### src/rtl/dose_sched_pkg.sv
// Shared constants for the dose scheduler: FSM encoding, stop word, widths.
package dose_sched_pkg;

    localparam int NUM_SLOTS_DEF = 4;
    localparam int ID_W_DEF      = 4;
    localparam int MISS_W        = 8;

    localparam int SLOT_W = $clog2(NUM_SLOTS_DEF);

    localparam logic [ID_W_DEF-1:0] STOP_ID = '1;

    localparam logic [1:0] ST_IDLE   = 2'd0;
    localparam logic [1:0] ST_ALARM  = 2'd1;
    localparam logic [1:0] ST_SNOOZE = 2'd2;

    function automatic int slot_w(input int n);
        return $clog2(n);
    endfunction

endpackage

### src/rtl/dose_slot.sv
// One dose table entry: programming, countdown, pending flag, due/miss strobes.
module dose_slot #(
    parameter int ID_W  = 4,
    parameter int CNT_W = 12
) (
    input  logic             Clk,
    input  logic             Rst,
    input  logic             en_i,
    input  logic             tick_i,
    input  logic             prog_we_i,
    input  logic [ID_W-1:0]  prog_id_i,
    input  logic [CNT_W-1:0] prog_int_i,
    input  logic             clr_i,
    output logic [ID_W-1:0]  med_id_o,
    output logic             pending_o,
    output logic             miss_o
);

    logic             valid_q, valid_d;
    logic [ID_W-1:0]  id_q, id_d;
    logic [CNT_W-1:0] int_q, int_d;
    logic [CNT_W-1:0] cnt_q, cnt_d;
    logic             pend_q, pend_d;
    logic             prog_clr;
    logic             due;
    logic             pend_keep;

    always_comb begin
        prog_clr  = (prog_int_i == '0) || (prog_id_i == {ID_W{1'b1}});
        due       = en_i & tick_i & valid_q & ~prog_we_i
                  & (cnt_q <= CNT_W'(1));
        // an ack landing on the same cycle as a new due is not a miss
        pend_keep = pend_q & ~clr_i;
        miss_o    = due & pend_keep;

        valid_d = valid_q;
        id_d    = id_q;
        int_d   = int_q;
        cnt_d   = cnt_q;
        pend_d  = pend_q;

        if (en_i) begin
            if (prog_we_i) begin
                pend_d = 1'b0;
                if (prog_clr) begin
                    valid_d = 1'b0;
                    cnt_d   = '0;
                end else begin
                    valid_d = 1'b1;
                    id_d    = prog_id_i;
                    int_d   = prog_int_i;
                    cnt_d   = prog_int_i;
                end
            end else begin
                if (tick_i && valid_q)
                    cnt_d = due ? int_q : cnt_q - CNT_W'(1);
                pend_d = pend_keep | due;
            end
        end
    end

    always_ff @(posedge Clk) begin
        if (!Rst) begin
            valid_q <= 1'b0;
            id_q    <= '1;
            int_q   <= '0;
            cnt_q   <= '0;
            pend_q  <= 1'b0;
        end else begin
            valid_q <= valid_d;
            id_q    <= id_d;
            int_q   <= int_d;
            cnt_q   <= cnt_d;
            pend_q  <= pend_d;
        end
    end

    assign med_id_o  = id_q;
    assign pending_o = pend_q;

endmodule

### src/rtl/dose_scheduler.sv
// Dose slot table with round-robin alarm FSM, snooze and missed-dose tracking.
module dose_scheduler
    import dose_sched_pkg::*;
#(
    parameter int NUM_SLOTS     = 4,
    parameter int ID_W          = 4,
    parameter int CNT_W         = 12,
    parameter int SNOOZE_TICKS  = 5,
    parameter int ALARM_TIMEOUT = 30
) (
    input  logic                         Clk,
    input  logic                         Rst,
    input  logic                         Enable,
    input  logic                         Tick,
    input  logic                         Prog_Valid,
    input  logic [slot_w(NUM_SLOTS)-1:0] Prog_Slot,
    input  logic [ID_W-1:0]              Prog_MedID,
    input  logic [CNT_W-1:0]             Prog_Interval,
    input  logic                         AckButton,
    input  logic                         SnoozeButton,
    output logic                         Alarm,
    output logic [slot_w(NUM_SLOTS)-1:0] Alarm_Slot,
    output logic [ID_W-1:0]              Alarm_MedID,
    output logic                         Snoozed,
    output logic                         Missed,
    output logic [MISS_W-1:0]            Missed_Count,
    output logic [NUM_SLOTS-1:0]         Pending
);

    localparam int SW    = slot_w(NUM_SLOTS);
    localparam int TMO_W = $clog2(ALARM_TIMEOUT + 1);
    localparam int SNZ_W = $clog2(SNOOZE_TICKS + 1);

    logic [1:0]        state_q, state_d;
    logic [SW-1:0]     slot_q, slot_d;
    logic [ID_W-1:0]   id_q, id_d;
    logic [SW-1:0]     ptr_q, ptr_d;
    logic [TMO_W-1:0]  tmo_q, tmo_d;
    logic [SNZ_W-1:0]  snz_q, snz_d;
    logic              missed_q, missed_d;
    logic [MISS_W-1:0] mcnt_q, mcnt_d;

    logic [NUM_SLOTS-1:0] pend;
    logic [NUM_SLOTS-1:0] slot_miss;
    logic [NUM_SLOTS-1:0] prog_we;
    logic [NUM_SLOTS-1:0] clr_vec;
    logic [NUM_SLOTS-1:0] pend_m;
    logic [ID_W-1:0]      med_id [NUM_SLOTS];

    logic          sel_found;
    logic [SW-1:0] sel_idx;
    logic [SW-1:0] idx;
    logic          timeout;
    logic          prog_hit;
    logic [3:0]    miss_n;
    logic [8:0]    mcnt_sum;

    for (genvar g = 0; g < NUM_SLOTS; g++) begin : g_slot
        assign prog_we[g] = Enable & Prog_Valid & (Prog_Slot == SW'(g));

        dose_slot #(
            .ID_W  (ID_W),
            .CNT_W (CNT_W)
        ) u_slot (
            .Clk        (Clk),
            .Rst        (Rst),
            .en_i       (Enable),
            .tick_i     (Tick),
            .prog_we_i  (prog_we[g]),
            .prog_id_i  (Prog_MedID),
            .prog_int_i (Prog_Interval),
            .clr_i      (clr_vec[g]),
            .med_id_o   (med_id[g]),
            .pending_o  (pend[g]),
            .miss_o     (slot_miss[g])
        );
    end

    // a slot rewritten this cycle loses its pending, so never pick it
    always_comb begin
        pend_m    = pend & ~prog_we;
        sel_found = 1'b0;
        sel_idx   = '0;
        idx       = '0;
        for (int k = 1; k <= NUM_SLOTS; k++) begin
            idx = ptr_q + SW'(k);
            if (!sel_found && pend_m[idx]) begin
                sel_found = 1'b1;
                sel_idx   = idx;
            end
        end
    end

    always_comb begin
        state_d  = state_q;
        slot_d   = slot_q;
        id_d     = id_q;
        ptr_d    = ptr_q;
        tmo_d    = tmo_q;
        snz_d    = snz_q;
        clr_vec  = '0;
        timeout  = 1'b0;
        prog_hit = Prog_Valid && (Prog_Slot == slot_q)
                && (state_q != ST_IDLE);

        if (!Enable) begin
            state_d = ST_IDLE;
        end else begin
            case (state_q)
                ST_IDLE: begin
                    if (sel_found) begin
                        state_d = ST_ALARM;
                        slot_d  = sel_idx;
                        id_d    = med_id[sel_idx];
                        tmo_d   = '0;
                    end
                end
                ST_ALARM: begin
                    if (AckButton) begin
                        clr_vec[slot_q] = 1'b1;
                        ptr_d   = slot_q;
                        state_d = ST_IDLE;
                    end else if (SnoozeButton) begin
                        snz_d   = SNZ_W'(SNOOZE_TICKS);
                        state_d = ST_SNOOZE;
                    end else if (Tick) begin
                        if (tmo_q == TMO_W'(ALARM_TIMEOUT - 1)) begin
                            timeout = 1'b1;
                            clr_vec[slot_q] = 1'b1;
                            ptr_d   = slot_q;
                            state_d = ST_IDLE;
                        end else begin
                            tmo_d = tmo_q + TMO_W'(1);
                        end
                    end
                end
                ST_SNOOZE: begin
                    if (AckButton) begin
                        clr_vec[slot_q] = 1'b1;
                        ptr_d   = slot_q;
                        state_d = ST_IDLE;
                    end else if (Tick) begin
                        if (snz_q <= SNZ_W'(1)) begin
                            snz_d   = '0;
                            tmo_d   = '0;
                            state_d = ST_ALARM;
                        end else begin
                            snz_d = snz_q - SNZ_W'(1);
                        end
                    end
                end
                default: state_d = ST_IDLE;
            endcase

            if (prog_hit) begin
                state_d = ST_IDLE;
                timeout = 1'b0;
                clr_vec = '0;
            end
        end
    end

    always_comb begin
        miss_n = {3'b0, timeout};
        for (int i = 0; i < NUM_SLOTS; i++)
            miss_n = miss_n + {3'b0, slot_miss[i]};
        mcnt_sum = {1'b0, mcnt_q} + {5'b0, miss_n};
        mcnt_d   = (mcnt_sum > 9'd255) ? 8'hFF : mcnt_sum[7:0];
        missed_d = (|slot_miss) | timeout;
    end

    always_ff @(posedge Clk) begin
        if (!Rst) begin
            state_q  <= ST_IDLE;
            slot_q   <= '0;
            id_q     <= '1;
            ptr_q    <= SW'(NUM_SLOTS - 1);
            tmo_q    <= '0;
            snz_q    <= '0;
            missed_q <= 1'b0;
            mcnt_q   <= '0;
        end else begin
            state_q  <= state_d;
            slot_q   <= slot_d;
            id_q     <= id_d;
            ptr_q    <= ptr_d;
            tmo_q    <= tmo_d;
            snz_q    <= snz_d;
            missed_q <= missed_d;
            mcnt_q   <= mcnt_d;
        end
    end

    assign Alarm        = Enable && (state_q == ST_ALARM);
    assign Snoozed      = Enable && (state_q == ST_SNOOZE);
    assign Alarm_Slot   = slot_q;
    assign Alarm_MedID  = (Enable && state_q != ST_IDLE) ? id_q : '1;
    assign Missed       = missed_q;
    assign Missed_Count = mcnt_q;
    assign Pending      = pend;

endmodule
### config.mk
export PLATFORM = asap7
export DESIGN_NAME = dose_scheduler
export DESIGN_NICKNAME = d
export VERILOG_FILES = /design/src/rtl/dose_sched_pkg.sv /design/src/rtl/dose_slot.sv /design/src/rtl/dose_scheduler.sv
export SDC_FILE = /design/constraint.sdc
export NUM_CORES = 1
export LEC_CHECK = 0
export BUFFER_PORTS_ARGS = -buffer_cell BUFx3_ASAP7_75t_R
export CAP_MARGIN = 20
export CORE_ASPECT_RATIO = 1.75
export CORE_MARGIN = 1
export CORE_UTILIZATION = 60
export CORNER = BC
export DETAILED_ROUTE_END_ITERATION = 10
export PLACE_DENSITY = 0.8
export SYNTH_ARGS = -nofsm -noshare
export SYNTH_HDL_FRONTEND = slang
export SYNTH_SLANG_ARGS = --single-unit
export TNS_END_PERCENT = 20
### constraint.sdc
# times in ps, capacitances in fF
create_clock -name Clk -period 510 [get_ports Clk]
set_input_delay 25.5 -clock Clk [delete_from_list [all_inputs] [get_ports Clk]]
set_output_delay 25.5 -clock Clk [all_outputs]
set_load 2 [all_outputs]
== After elaboration in Yosys (flattened, before gate mapping) ==
Index checks and enable logic that the tools add are counted.

* Logic and storage cells: 257
* Register bits after elaboration: 147
* Input port bits: 25
* Output and inout port bits: 21

* Bitwise gates (word level): 45
* Eq/ne operators: 25
* Reductions and logical operators: 46
* Order comparisons: 13
* $add $sub $neg: 14
* Multiplexer cells: 86

{| class="wikitable"
|+ Operator list
! operator !! number
|-
| 12-bit 2-to-1 mux || 13
|-
| 12-bit by 1-bit <= comparator with 1-bit output (second input constant) || 4
|-
| 12-bit by 1-bit subtractor with 12-bit output (second input constant) || 4
|-
| 4-bit 2-to-1 mux || 10
|-
| 5-bit 2-to-1 mux || 8
|-
| 2-bit 2-to-1 mux || 17
|-
| 1-bit bitwise AND || 26
|-
| 1-bit 2-to-1 mux || 21
|-
| 2-bit != test (second input constant) || 10
|-
| 2-bit AND reduction || 8
|-
| 2-bit by 3-bit < comparator with 1-bit output (second input constant) || 5
|-
| 3-bit 2-to-1 mux || 5
|-
| 3-bit != test (second input constant) || 5
|-
| 5-bit one-hot mux with 3 select lines || 1
|-
| 3-bit AND reduction || 5
|-
| 1-bit logical AND || 13
|-
| 12-bit zero test || 1
|-
| 6-bit AND reduction || 2
|-
| 2-bit nonzero test || 6
|-
| 1-bit NOT || 11
|-
| 10-bit AND reduction || 1
|-
| 8-bit by 4-bit adder with 9-bit output || 1
|-
| 9-bit by 8-bit greater-than comparator with 1-bit output (second input constant) || 1
|-
| 1-bit binary-select mux with 2-bit select || 4
|-
| 35 further kinds || 47
|}

== Logic depth before layout (Yosys ltp) ==
Gate-level depths: netlist (run 1).

* Depth in word-level cells: 21
* Depth in mapped cells: 16
* Gate-level depth less buffers: 14

== Modules after synthesis ==
A second synthesis (run 1) with hierarchy kept.

* Cell total of the unflattened synthesis: 1054
* Area, all modules: 137.227 µm²

{| class="wikitable"
|+ By module, submodules not included
! module !! instances !! cells an instance !! sequential area each (µm²) !! area an instance (µm²)
|-
| dose_slot (g_slot[0].u_slot ...) || 2 || 202 || 8.748 || 27.133
|-
| dose_slot (g_slot[2].u_slot ...) || 2 || 200 || 8.748 || 26.521
|-
| dose_scheduler || 1 || 250 || 7.873 || 29.918
|}

== Worst setup path after synthesis (run 1) ==
Ideal clock, no wire load.

* Path type: register to register
* Start point: reg slot_q[0] (netlist: Alarm_Slot[0])
* End point: reg mcnt_q[3] (netlist: Missed_Count[3])
* Stages on the path, launching flop included: 14
* Period minus slack after synthesis: 348.7 ps
* Data required time: 494.9 ps
* Buffers on the path: 0
* Library setup time: 15.1 ps
* Path slack: 161.3 ps
* Arrival: 333.6 ps
* Path through: DFFHQNx1 XOR2x2 AND4x1 OR4x1 XNOR2x2 XNOR2x2 FAx1 INVx1 NOR2x1 INVx1 MAJx2 FAx1 XNOR2x2 OA21x2

* Cells in the longest elaborated chain, start to end: 21
* Elaborated cells between the ends (all ways): 37

{| class="wikitable"
|+ RTL lines
! what !! RTL line !! RTL
|-
| from (decl) || dose_scheduler.sv:35 || <nowiki>logic [SW-1:0] slot_q, slot_d;</nowiki>
|-
| from (signal assigned) || dose_scheduler.sv:184 || <nowiki>slot_q <= slot_d;</nowiki>
|-
| 2-bit by 3-bit < comparator with 1-bit output (implied by the code) / 2-bit by 1-bit >= comparator with 1-bit output (equally long branches) || dose_scheduler.sv:120, dose_scheduler.sv:129, dose_scheduler.sv:139 ||
|-
| 1-bit logical AND (implied by the code) || dose_scheduler.sv:120, dose_scheduler.sv:129, dose_scheduler.sv:139 ||
|-
| 1-bit 2-to-1 mux (implied by the code) || dose_scheduler.sv:120, dose_scheduler.sv:129, dose_scheduler.sv:139 ||
|-
| 1-bit demux with 2-bit select || dose_scheduler.sv:120, dose_scheduler.sv:129, dose_scheduler.sv:139 ||
|-
| 4-bit 2-to-1 mux || dose_scheduler.sv:127 || <nowiki>if (tmo_q == TMO_W'(ALARM_TIMEOUT - 1)) begin</nowiki>
|-
| 4-bit 2-to-1 mux || dose_scheduler.sv:126 || <nowiki>end else if (Tick) begin</nowiki>
|-
| 4-bit 2-to-1 mux || dose_scheduler.sv:123 || <nowiki>end else if (SnoozeButton) begin</nowiki>
|-
| 4-bit 2-to-1 mux || dose_scheduler.sv:119 || <nowiki>if (AckButton) begin</nowiki>
|-
| [5 not listed] || -- ||
|-
| 1-bit bitwise AND || dose_slot.sv:34 || <nowiki>miss_o = due & pend_keep;</nowiki>
|-
| 1-bit by 1-bit adder with 2-bit output || dose_scheduler.sv:166 || <nowiki>miss_n = miss_n + {3'b0, slot_miss[i]};</nowiki>
|-
| 2-bit by 1-bit adder with 3-bit output || dose_scheduler.sv:166 ||
|-
| 3-bit by 1-bit adder with 4-bit output || dose_scheduler.sv:166 ||
|-
| 4-bit by 1-bit adder with 4-bit output (*) || dose_scheduler.sv:166 ||
|-
| 8-bit by 4-bit adder with 9-bit output (*) || dose_scheduler.sv:167 || <nowiki>mcnt_sum = {1'b0, mcnt_q} + {5'b0, miss_n};</nowiki>
|-
| 9-bit by 8-bit greater-than comparator with 1-bit output || dose_scheduler.sv:168 || <nowiki>mcnt_d = (mcnt_sum > 9'd255) ? 8'hFF : mcnt_sum[7:0];</nowiki>
|-
| 8-bit 2-to-1 mux (*) || dose_scheduler.sv:168 ||
|-
| to (signal assigned) || dose_scheduler.sv:190 || <nowiki>mcnt_q <= mcnt_d;</nowiki>
|-
| to (decl) || dose_scheduler.sv:41 || <nowiki>logic [MISS_W-1:0] mcnt_q, mcnt_d;</nowiki>
|}

Mark *: on every way between the ends. The rest lies on a longest branch, timed or not.
A chain may end at the register's enable or synchronous reset.

== Worst setup path after layout (run 1) ==
* Start point: reg state_q[0]
* End point: reg mcnt_q[7] (netlist: Missed_Count[7])

* Cells in the longest elaborated chain, start to end: 14
* Elaborated cells between the ends (all ways): 29

{| class="wikitable"
|+ RTL lines
! what !! RTL line !! RTL
|-
| from (decl) || dose_scheduler.sv:34 || <nowiki>logic [1:0] state_q, state_d;</nowiki>
|-
| from (signal assigned) || dose_scheduler.sv:183 || <nowiki>state_q <= state_d;</nowiki>
|-
| 2-bit equality test, or another cell as far along || dose_scheduler.sv:109 || <nowiki>case (state_q)</nowiki>
|-
| 4-bit one-hot mux with 2 select lines / 1-bit logical AND (equally long branches) || dose_scheduler.sv:109, dose_scheduler.sv:104 ||
|-
| 4-bit 2-to-1 mux || dose_scheduler.sv:155 || <nowiki>if (prog_hit) begin</nowiki>
|-
| 4-bit 2-to-1 mux || dose_scheduler.sv:106 || <nowiki>if (!Enable) begin</nowiki>
|-
| 1-bit NOT || dose_slot.sv:33 || <nowiki>pend_keep = pend_q & ~clr_i;</nowiki>
|-
| 1-bit bitwise AND || dose_slot.sv:33 ||
|-
| 1-bit bitwise AND || dose_slot.sv:34 ||
|-
| 1-bit by 1-bit adder with 2-bit output || dose_scheduler.sv:166 ||
|-
| 2-bit by 1-bit adder with 3-bit output || dose_scheduler.sv:166 ||
|-
| 3-bit by 1-bit adder with 4-bit output || dose_scheduler.sv:166 ||
|-
| 4-bit by 1-bit adder with 4-bit output (*) || dose_scheduler.sv:166 ||
|-
| 8-bit by 4-bit adder with 9-bit output (*) || dose_scheduler.sv:167 ||
|-
| 9-bit by 8-bit greater-than comparator with 1-bit output || dose_scheduler.sv:168 ||
|-
| 8-bit 2-to-1 mux (*) || dose_scheduler.sv:168 ||
|}

Marks and branches as above.

==> results of run 1 <==
logic make-up after synthesis:
kind of cell	share of synthesized area [%]
AND/OR/NAND/NOR	25.36
AO/OA/AOI/OAI	27.42
buffers and inverters	8.041
flip-flops	34.51
XOR/XNOR	4.026
adder cells (fa/ha/maj)	0.6456
path summary, 6_finish.rpt:
kind	start	endpoint	slack, ps	cells past startpoint
setup / recovery	state_q[0]$_SDFFE_PP0P_	Missed_Count[7]$_SDFF_PN0_	120	14
hold / removal	Prog_Interval[0]	g_slot[2].u_slot.int_q[0]$_SDFFE_PN0P_	2	3
setup reg to reg	state_q[0]$_SDFFE_PP0P_	Missed_Count[7]$_SDFF_PN0_	120	14
hold reg to reg	Missed_Count[7]$_SDFF_PN0_	Missed_Count[7]$_SDFF_PN0_	42	1
per-stage QoR:
stage / power, mW / worst slack [ps]
global placement: 0.6553 / 126.2
floorplan: 0.6357 / 161.3
detailed placement: 0.6559 / 123.8
CTS: 1.135 / 119.0
finish: 1.135 / 119.7
global route: 1.155 / 105.9
Yosys cell counts, drive strengths merged (6+ instances only):
master,number,share of area (%)
OAI21,14,1.3
AND3,41,2.9
AND5,6,0.56
AO21,76,5.4
OR4,11,0.90
NAND2,98,6.9
OR3,31,2.2
XNOR2,26,3.4
AO222,29,4.1
NOR2,57,4.0
DFFHQN,147,35
AND2,61,4.3
BUF,69,4.4
OA21,49,4.0
OA211,66,6.2
AND4,15,1.2
AO22,6,0.63
OR2,19,1.3
INV,104,3.7
AO32,12,1.1
AOI21,12,1.1
sequential cells by signal (all words and copies together), names as in the netlist:
register / flops
Missed_Count: 8
g_slot.u_slot.cnt_q: 48
g_slot.u_slot.med_id_o: 16
snz_q: 3
state_q: 2
Missed: 1
g_slot.u_slot.valid_q: 4
ptr_q: 2
g_slot.u_slot.int_q: 48
Alarm_Slot: 2
id_q: 4
tmo_q: 5
g_slot.u_slot.pending_o: 4
layer usage:
metal  share of wire [%]  wire (um)  global-route usage [%]  vias to the layer above
M1                     -          -                       -                     3550
M2                    33        850                   22.56                     4941
M3                    58       1465                   27.72                      472
M4                   7.6        194                   2.264                       35
M5                   1.3         33                   2.251                        0
M6                     0          0                       0                        0
M7                     0          0                       0                        -
placed cells by master, fill, tap and decap left out, types with 3 or more instances in the layout:
master | netlist | final
MAJx2 | 3 | 3
BUFx10 | 0 | 16
OR2x2 | 19 | 19
NAND2x1 | 97 | 97
DFFHQNx1 | 147 | 147
INVx3 | 0 | 6
OAI22x1 | 4 | 4
NOR2x1 | 57 | 57
OA211x2 | 66 | 66
INVx1 | 103 | 103
BUFx12 | 0 | 4
OA21x2 | 49 | 49
OR5x1 | 5 | 5
XNOR2x2 | 24 | 24
OAI21x1 | 14 | 14
XOR2x2 | 5 | 5
AO32x1 | 12 | 12
AO21x1 | 75 | 75
AOI21x1 | 12 | 12
OR3x1 | 31 | 31
AO222x2 | 29 | 29
OA221x2 | 3 | 3
AO22x1 | 6 | 6
AND4x1 | 15 | 15
OR4x1 | 11 | 11
OA222x2 | 5 | 5
AO221x1 | 5 | 5
BUFx3 | 9 | 51
AND2x2 | 61 | 61
AND3x1 | 41 | 41
AND5x1 | 6 | 6
BUFx2 | 56 | 26
critical path: cells and delay by family, from the launching register on:
family / cells / cell delay, ps
flip-flops: 1 / 65
AO/OA/AOI/OAI: 2 / 50
adder cells (fa/ha/maj): 3 / 87
buffers and inverters: 4 / 57
AND/OR/NAND/NOR: 5 / 113
where the power goes:
part / switching [mW] / leakage, nW / internal (mW) / total [mW]
Combinational: 0.0951 / 62.8 / 0.0910 / 0.186
Clock: 0.185 / 5.55 / 0.301 / 0.487
Sequential: 0.0109 / 23.3 / 0.451 / 0.462
repair_timing:
item | CTS | global route
hold endpoints to repair | 77 | 2
setup buffers | 0 | 0
endpoints found under the setup margin | 0 | 0
hold buffers | 23 | 2
resized for setup | 0 | 0
area by class of cell:
type	instances	area share, %
flip-flops and latches	147	31.69
clock inverters	8	0.6360
clock buffers	24	3.881
well taps	140	3.018
multi-input cells	674	52.75
inverters	104	3.374
repair buffers	76	4.646
==> impl_metrics.tcl, run 1 <==
set metrics [dict create \
    status "completed" \
    multi_input_area_um2 71.35 \
    p_leak_nw 91.69 \
    drc 0 \
    max-slew-margin-rel_pct 54.81 \
    clock_skew_ps 4.460 \
    netlist_area_um2 124.2 \
    ios 46 \
    worstPathRequired_ps 559 \
    antenna_left 0 \
    final_util_pct 66.26 \
    path_class "reg2reg" \
    grt_max_degree 69 \
    row_count 70 \
    synth_nets 1021 \
    power_density_nw_per_um2 8388 \
    finalWirelength_um 2543 \
    core_um2 204.1 \
    ir_worst_vdd_uv 4819 \
    cap_violations 0 \
    area_delta_synth_final_pct 8.898 \
    fin_hold_ws_ps 1.675 \
    gp_congestion 0.5646 \
    first_pass_iters 4 \
    hold_class "in2reg" \
    cp_slowest_cell "DFFHQNx1" \
    ys_ff_latch 147 \
    tightest_slew_ps 144.6 \
    vias 8998 \
    die_y_um 21.03 \
    hpwlAfterDp_um 1762 \
    grt_overflow_total 0 \
    numCtsBuffers 17 \
    postSynthCellCount 994 \
    h-tree-depth 4 \
    crit_chain "INVx1, AND3x1, AO33x2, AND3x1, OR4x1, FAx1, INVx1, NOR2x1, INVx1, MAJx2, FAx1, INVx1, OR3x1, AOI21x1" \
    synthArstFlopShare_pct 0 \
    cts-root-buf "BUFx4" \
    post-route-period-util_pct 76.54 \
    stdcell_count 1173 \
    fill_cells 1084 \
    clk_path_buf_depth 2 \
    dieArea_um2 270.8 \
    cpMostUsedCell "INVx1" \
    antennaDiodeCount 0 \
    setup-tns-final_ps 0 \
    yosys_warnings 1 \
    start_util_pct 60.85 \
    portBuffers 45 \
    die_x_um 12.88 \
    synthFlopType "DFFHQNx1" \
    cts_tree "built" \
    viasPerCell 7.671 \
    min_period_ps 390.3 \
    drtIter0Drc 260 \
    dp.cells 1116 \
    gr-usage-all-layers_pct 11.50 \
    finalSetupViolCount 0 \
    syn_avg_cell_area_um2 0.1250 \
    arrival_ps 439 \
    grt_pass1_vias 8196 \
    cpPeakStageDelay_ps 65 \
    ys_seq_area_share_pct 34.51 \
    yosysUniqueCellTypes 44 \
    setup.worst_path.start_class "register" \
    wire_per_inst_um 2.168 \
    endpoint_kind "register" \
    clock.fmax_mhz 2562 \
    final_nets 1047 \
    hold_violations 0 \
    drive_above_1_share_pct 36.69 \
    insertion_delay_ps 64 \
    drv_slew 0 \
    post_dp_cell_area_um2 127.3 \
    grt_pass1_wl_um 3991 \
    design_area_um2 135.3 \
    seq_area_um2 42.87 \
    cts.sinks 147 \
    rsz0062_at_grt "no" \
    cp_max_fo 11 \
    clk_pin_slew_worst_paths_ps 12 \
]
(Power assumes the default switching activity.)
==> run 2: changes to the inputs <==
Clock period 510 ps to 370 ps, I/O delays scaled along.
==> run 2 against run 1 <==
  * Clock skew increased by 0.57 ps
  * Hold slack gained 0.55 ps
  * Non-clock buffer count up 42
  * Sequential cell count did not move
  * Critical path depth unchanged
  * Count of clock-buffer cells in the layout decreased by 1
  * Combinational power increased by 45%
  * Clock power increased by 26%
  * Cell area up 2.0%
  * Final cell count rose by 3.6%
  * Register-to-register slack got worse by 110 ps
==> impl_metrics.tcl, run 2 (synthesis gave the netlist of run 1 again) <==
set metrics [dict create \
    m4_usage_pct 2.619 \
    status "completed" \
    mostFrequentLayoutCells "DFFHQNx1 (146), INVx1 (103), NAND2x1 (97)" \
    ios 46 \
    grt_max_degree 61 \
    ir_worst_vdd_uv 6197 \
    p_int_mw 1.110 \
    numCtsBuffers 17 \
    pwr-share-comb_pct 17.8 \
    hold_violations 0 \
    setup.worst_path.start_class "register" \
    clock_skew_ps 5.031 \
    final_nets 1089 \
    insertion_delay_ps 65 \
    cpMostUsedCell "INVx1" \
    setup-tns-final_ps 0 \
    fin_hold_ws_ps 2.220 \
    design_power_total_mw 1.517 \
    cts.sinks 147 \
    final_common_cell "DFFHQNx1" \
    first_pass_iters 4 \
    gp_congestion 0.5866 \
    dieArea_um2 270.8 \
    cp_max_fo 7 \
    start_util_pct 60.85 \
    clock.fmax_mhz 2808 \
    dp.cells 1138 \
    area_delta_synth_final_pct 11.07 \
    drtIter0Drc 268 \
    switchingPower_uw 407.4 \
    path_class "reg2reg" \
    die_y_um 21.03 \
    vias 9363 \
    swShare_pct 26.85 \
    drc 0 \
    p_leak_nw 94.97 \
    clock_power_share_pct 40.3 \
    pre_cts_ws_ps 13.92 \
    post-route-period-util_pct 96.24 \
    crit_chain "INVx1, AND3x1, AO33x2, AND3x1, OR3x1, FAx1, INVx1, NOR2x1, INVx1, MAJx2, FAx1, INVx1, OR3x1, AOI21x1" \
    h-tree-depth 4 \
    wire_per_inst_um 2.279 \
    row_count 70 \
    grt_pass1_wl_um 4306 \
    gr-usage-all-layers_pct 12.62 \
    portBuffers 45 \
    rsz0062_at_grt "no" \
    final_util_pct 67.59 \
    arrival_ps 407 \
    seqPwrFrac_pct 41.9 \
    cts-root-buf "BUFx4" \
    finalWirelength_um 2769 \
    core_um2 204.1 \
    design_area_um2 138.0 \
    drv_slew 0 \
    grt_use_m2_pct 24.41 \
    endpoint_kind "register" \
    grt_overflow_total 0 \
    setup_ws_ps 13.93 \
    grt-busiest-layer "M3" \
    hpwlAfterDp_um 1797 \
    clk_path_buf_depth 2 \
    m3_usage_pct 29.74 \
    crit_buf_inv 4 \
    clk_pin_slew_worst_paths_ps 12 \
    min_period_ps 356.1 \
    cpPeakStageDelay_ps 54 \
    hold_class "in2reg" \
    antennaDiodeCount 0 \
    worstPathRequired_ps 421 \
    power_density_nw_per_um2 11000 \
    viasPerCell 7.706 \
    max-slew-margin-rel_pct 57.70 \
    post_dp_cell_area_um2 129.3 \
    stdcell_count 1215 \
    cp_slowest_cell "DFFHQNx2" \
    grt_pass1_vias 8528 \
    die_x_um 12.88 \
    cts_tree "built" \
    antenna_left 0 \
    critPathTopFamily "simple AND/OR/NAND/NOR gates" \
    finalSetupViolCount 0 \
    cap_violations 0 \
    tightest_slew_ps 135.4 \
    drive_above_1_share_pct 39.26 \
]
-- run 2: cell count changes in the layout (fill, tap and decap cells not counted), sizes merged --
cell | previous run | this run
INV | 111 | 113
BUF | 100 | 141
CKINVDC | 1 | 0
-- run 2: worst min-delay path: cells and delay by family --
family                 cells  cell delay [ps]
buffers and inverters      1               15
AOI/OAI and AO/OA          2               29
and+or+nand+nor            1               14
-- run 2: layout make-up --
type / instances / area, um2
well taps: 140 / 4.082
repair buffers: 118 / 9.739
clock inverters: 9 / 0.8019
fillers: 1045 / 66.16
clock buffers: 23 / 4.534
inverters: 104 / 4.564
multi-input cells: 674 / 71.35
flip-flops and latches: 147 / 42.88
-- run 2: what timing repair did --
item / CTS / global route
setup buffers: 0 / 1
endpoints found under the hold margin: 114 / 2
hold buffers: 42 / 2
endpoints found under the setup margin: 0 / 4
resized for setup: 0 / 1
-- run 2: layer usage --
metal,wire length [um],vias to the layer above
M1,-,3636
M2,866,5137
M3,1579,521
M4,232,65
M5,89,2
M6,0,2
M7,0,-
-- run 2: final timing paths --
path         cells after the start                                 endpoint  slack (ps)                       start
min                              4  g_slot[2].u_slot.pending_o$_SDFFE_PN0P_           2                Prog_Slot[1]
min reg2reg                      1               Missed_Count[7]$_SDFF_PN0_          41  Missed_Count[7]$_SDFF_PN0_
max                             14               Missed_Count[7]$_SDFF_PN0_          14     state_q[0]$_SDFFE_PP0P_
max reg2reg                     14               Missed_Count[7]$_SDFF_PN0_          14     state_q[0]$_SDFFE_PP0P_
-- run 2: power by group through the flow --
stage                     Combinational [mW]  Sequential, mW  Clock (mW)
final                                  0.270           0.635       0.612
after global placement                 0.254           0.654           0
after detailed placement               0.255           0.654           0
after floorplan                        0.223           0.653           0
after CTS                              0.268           0.636       0.613
after global routing                   0.280           0.636       0.634
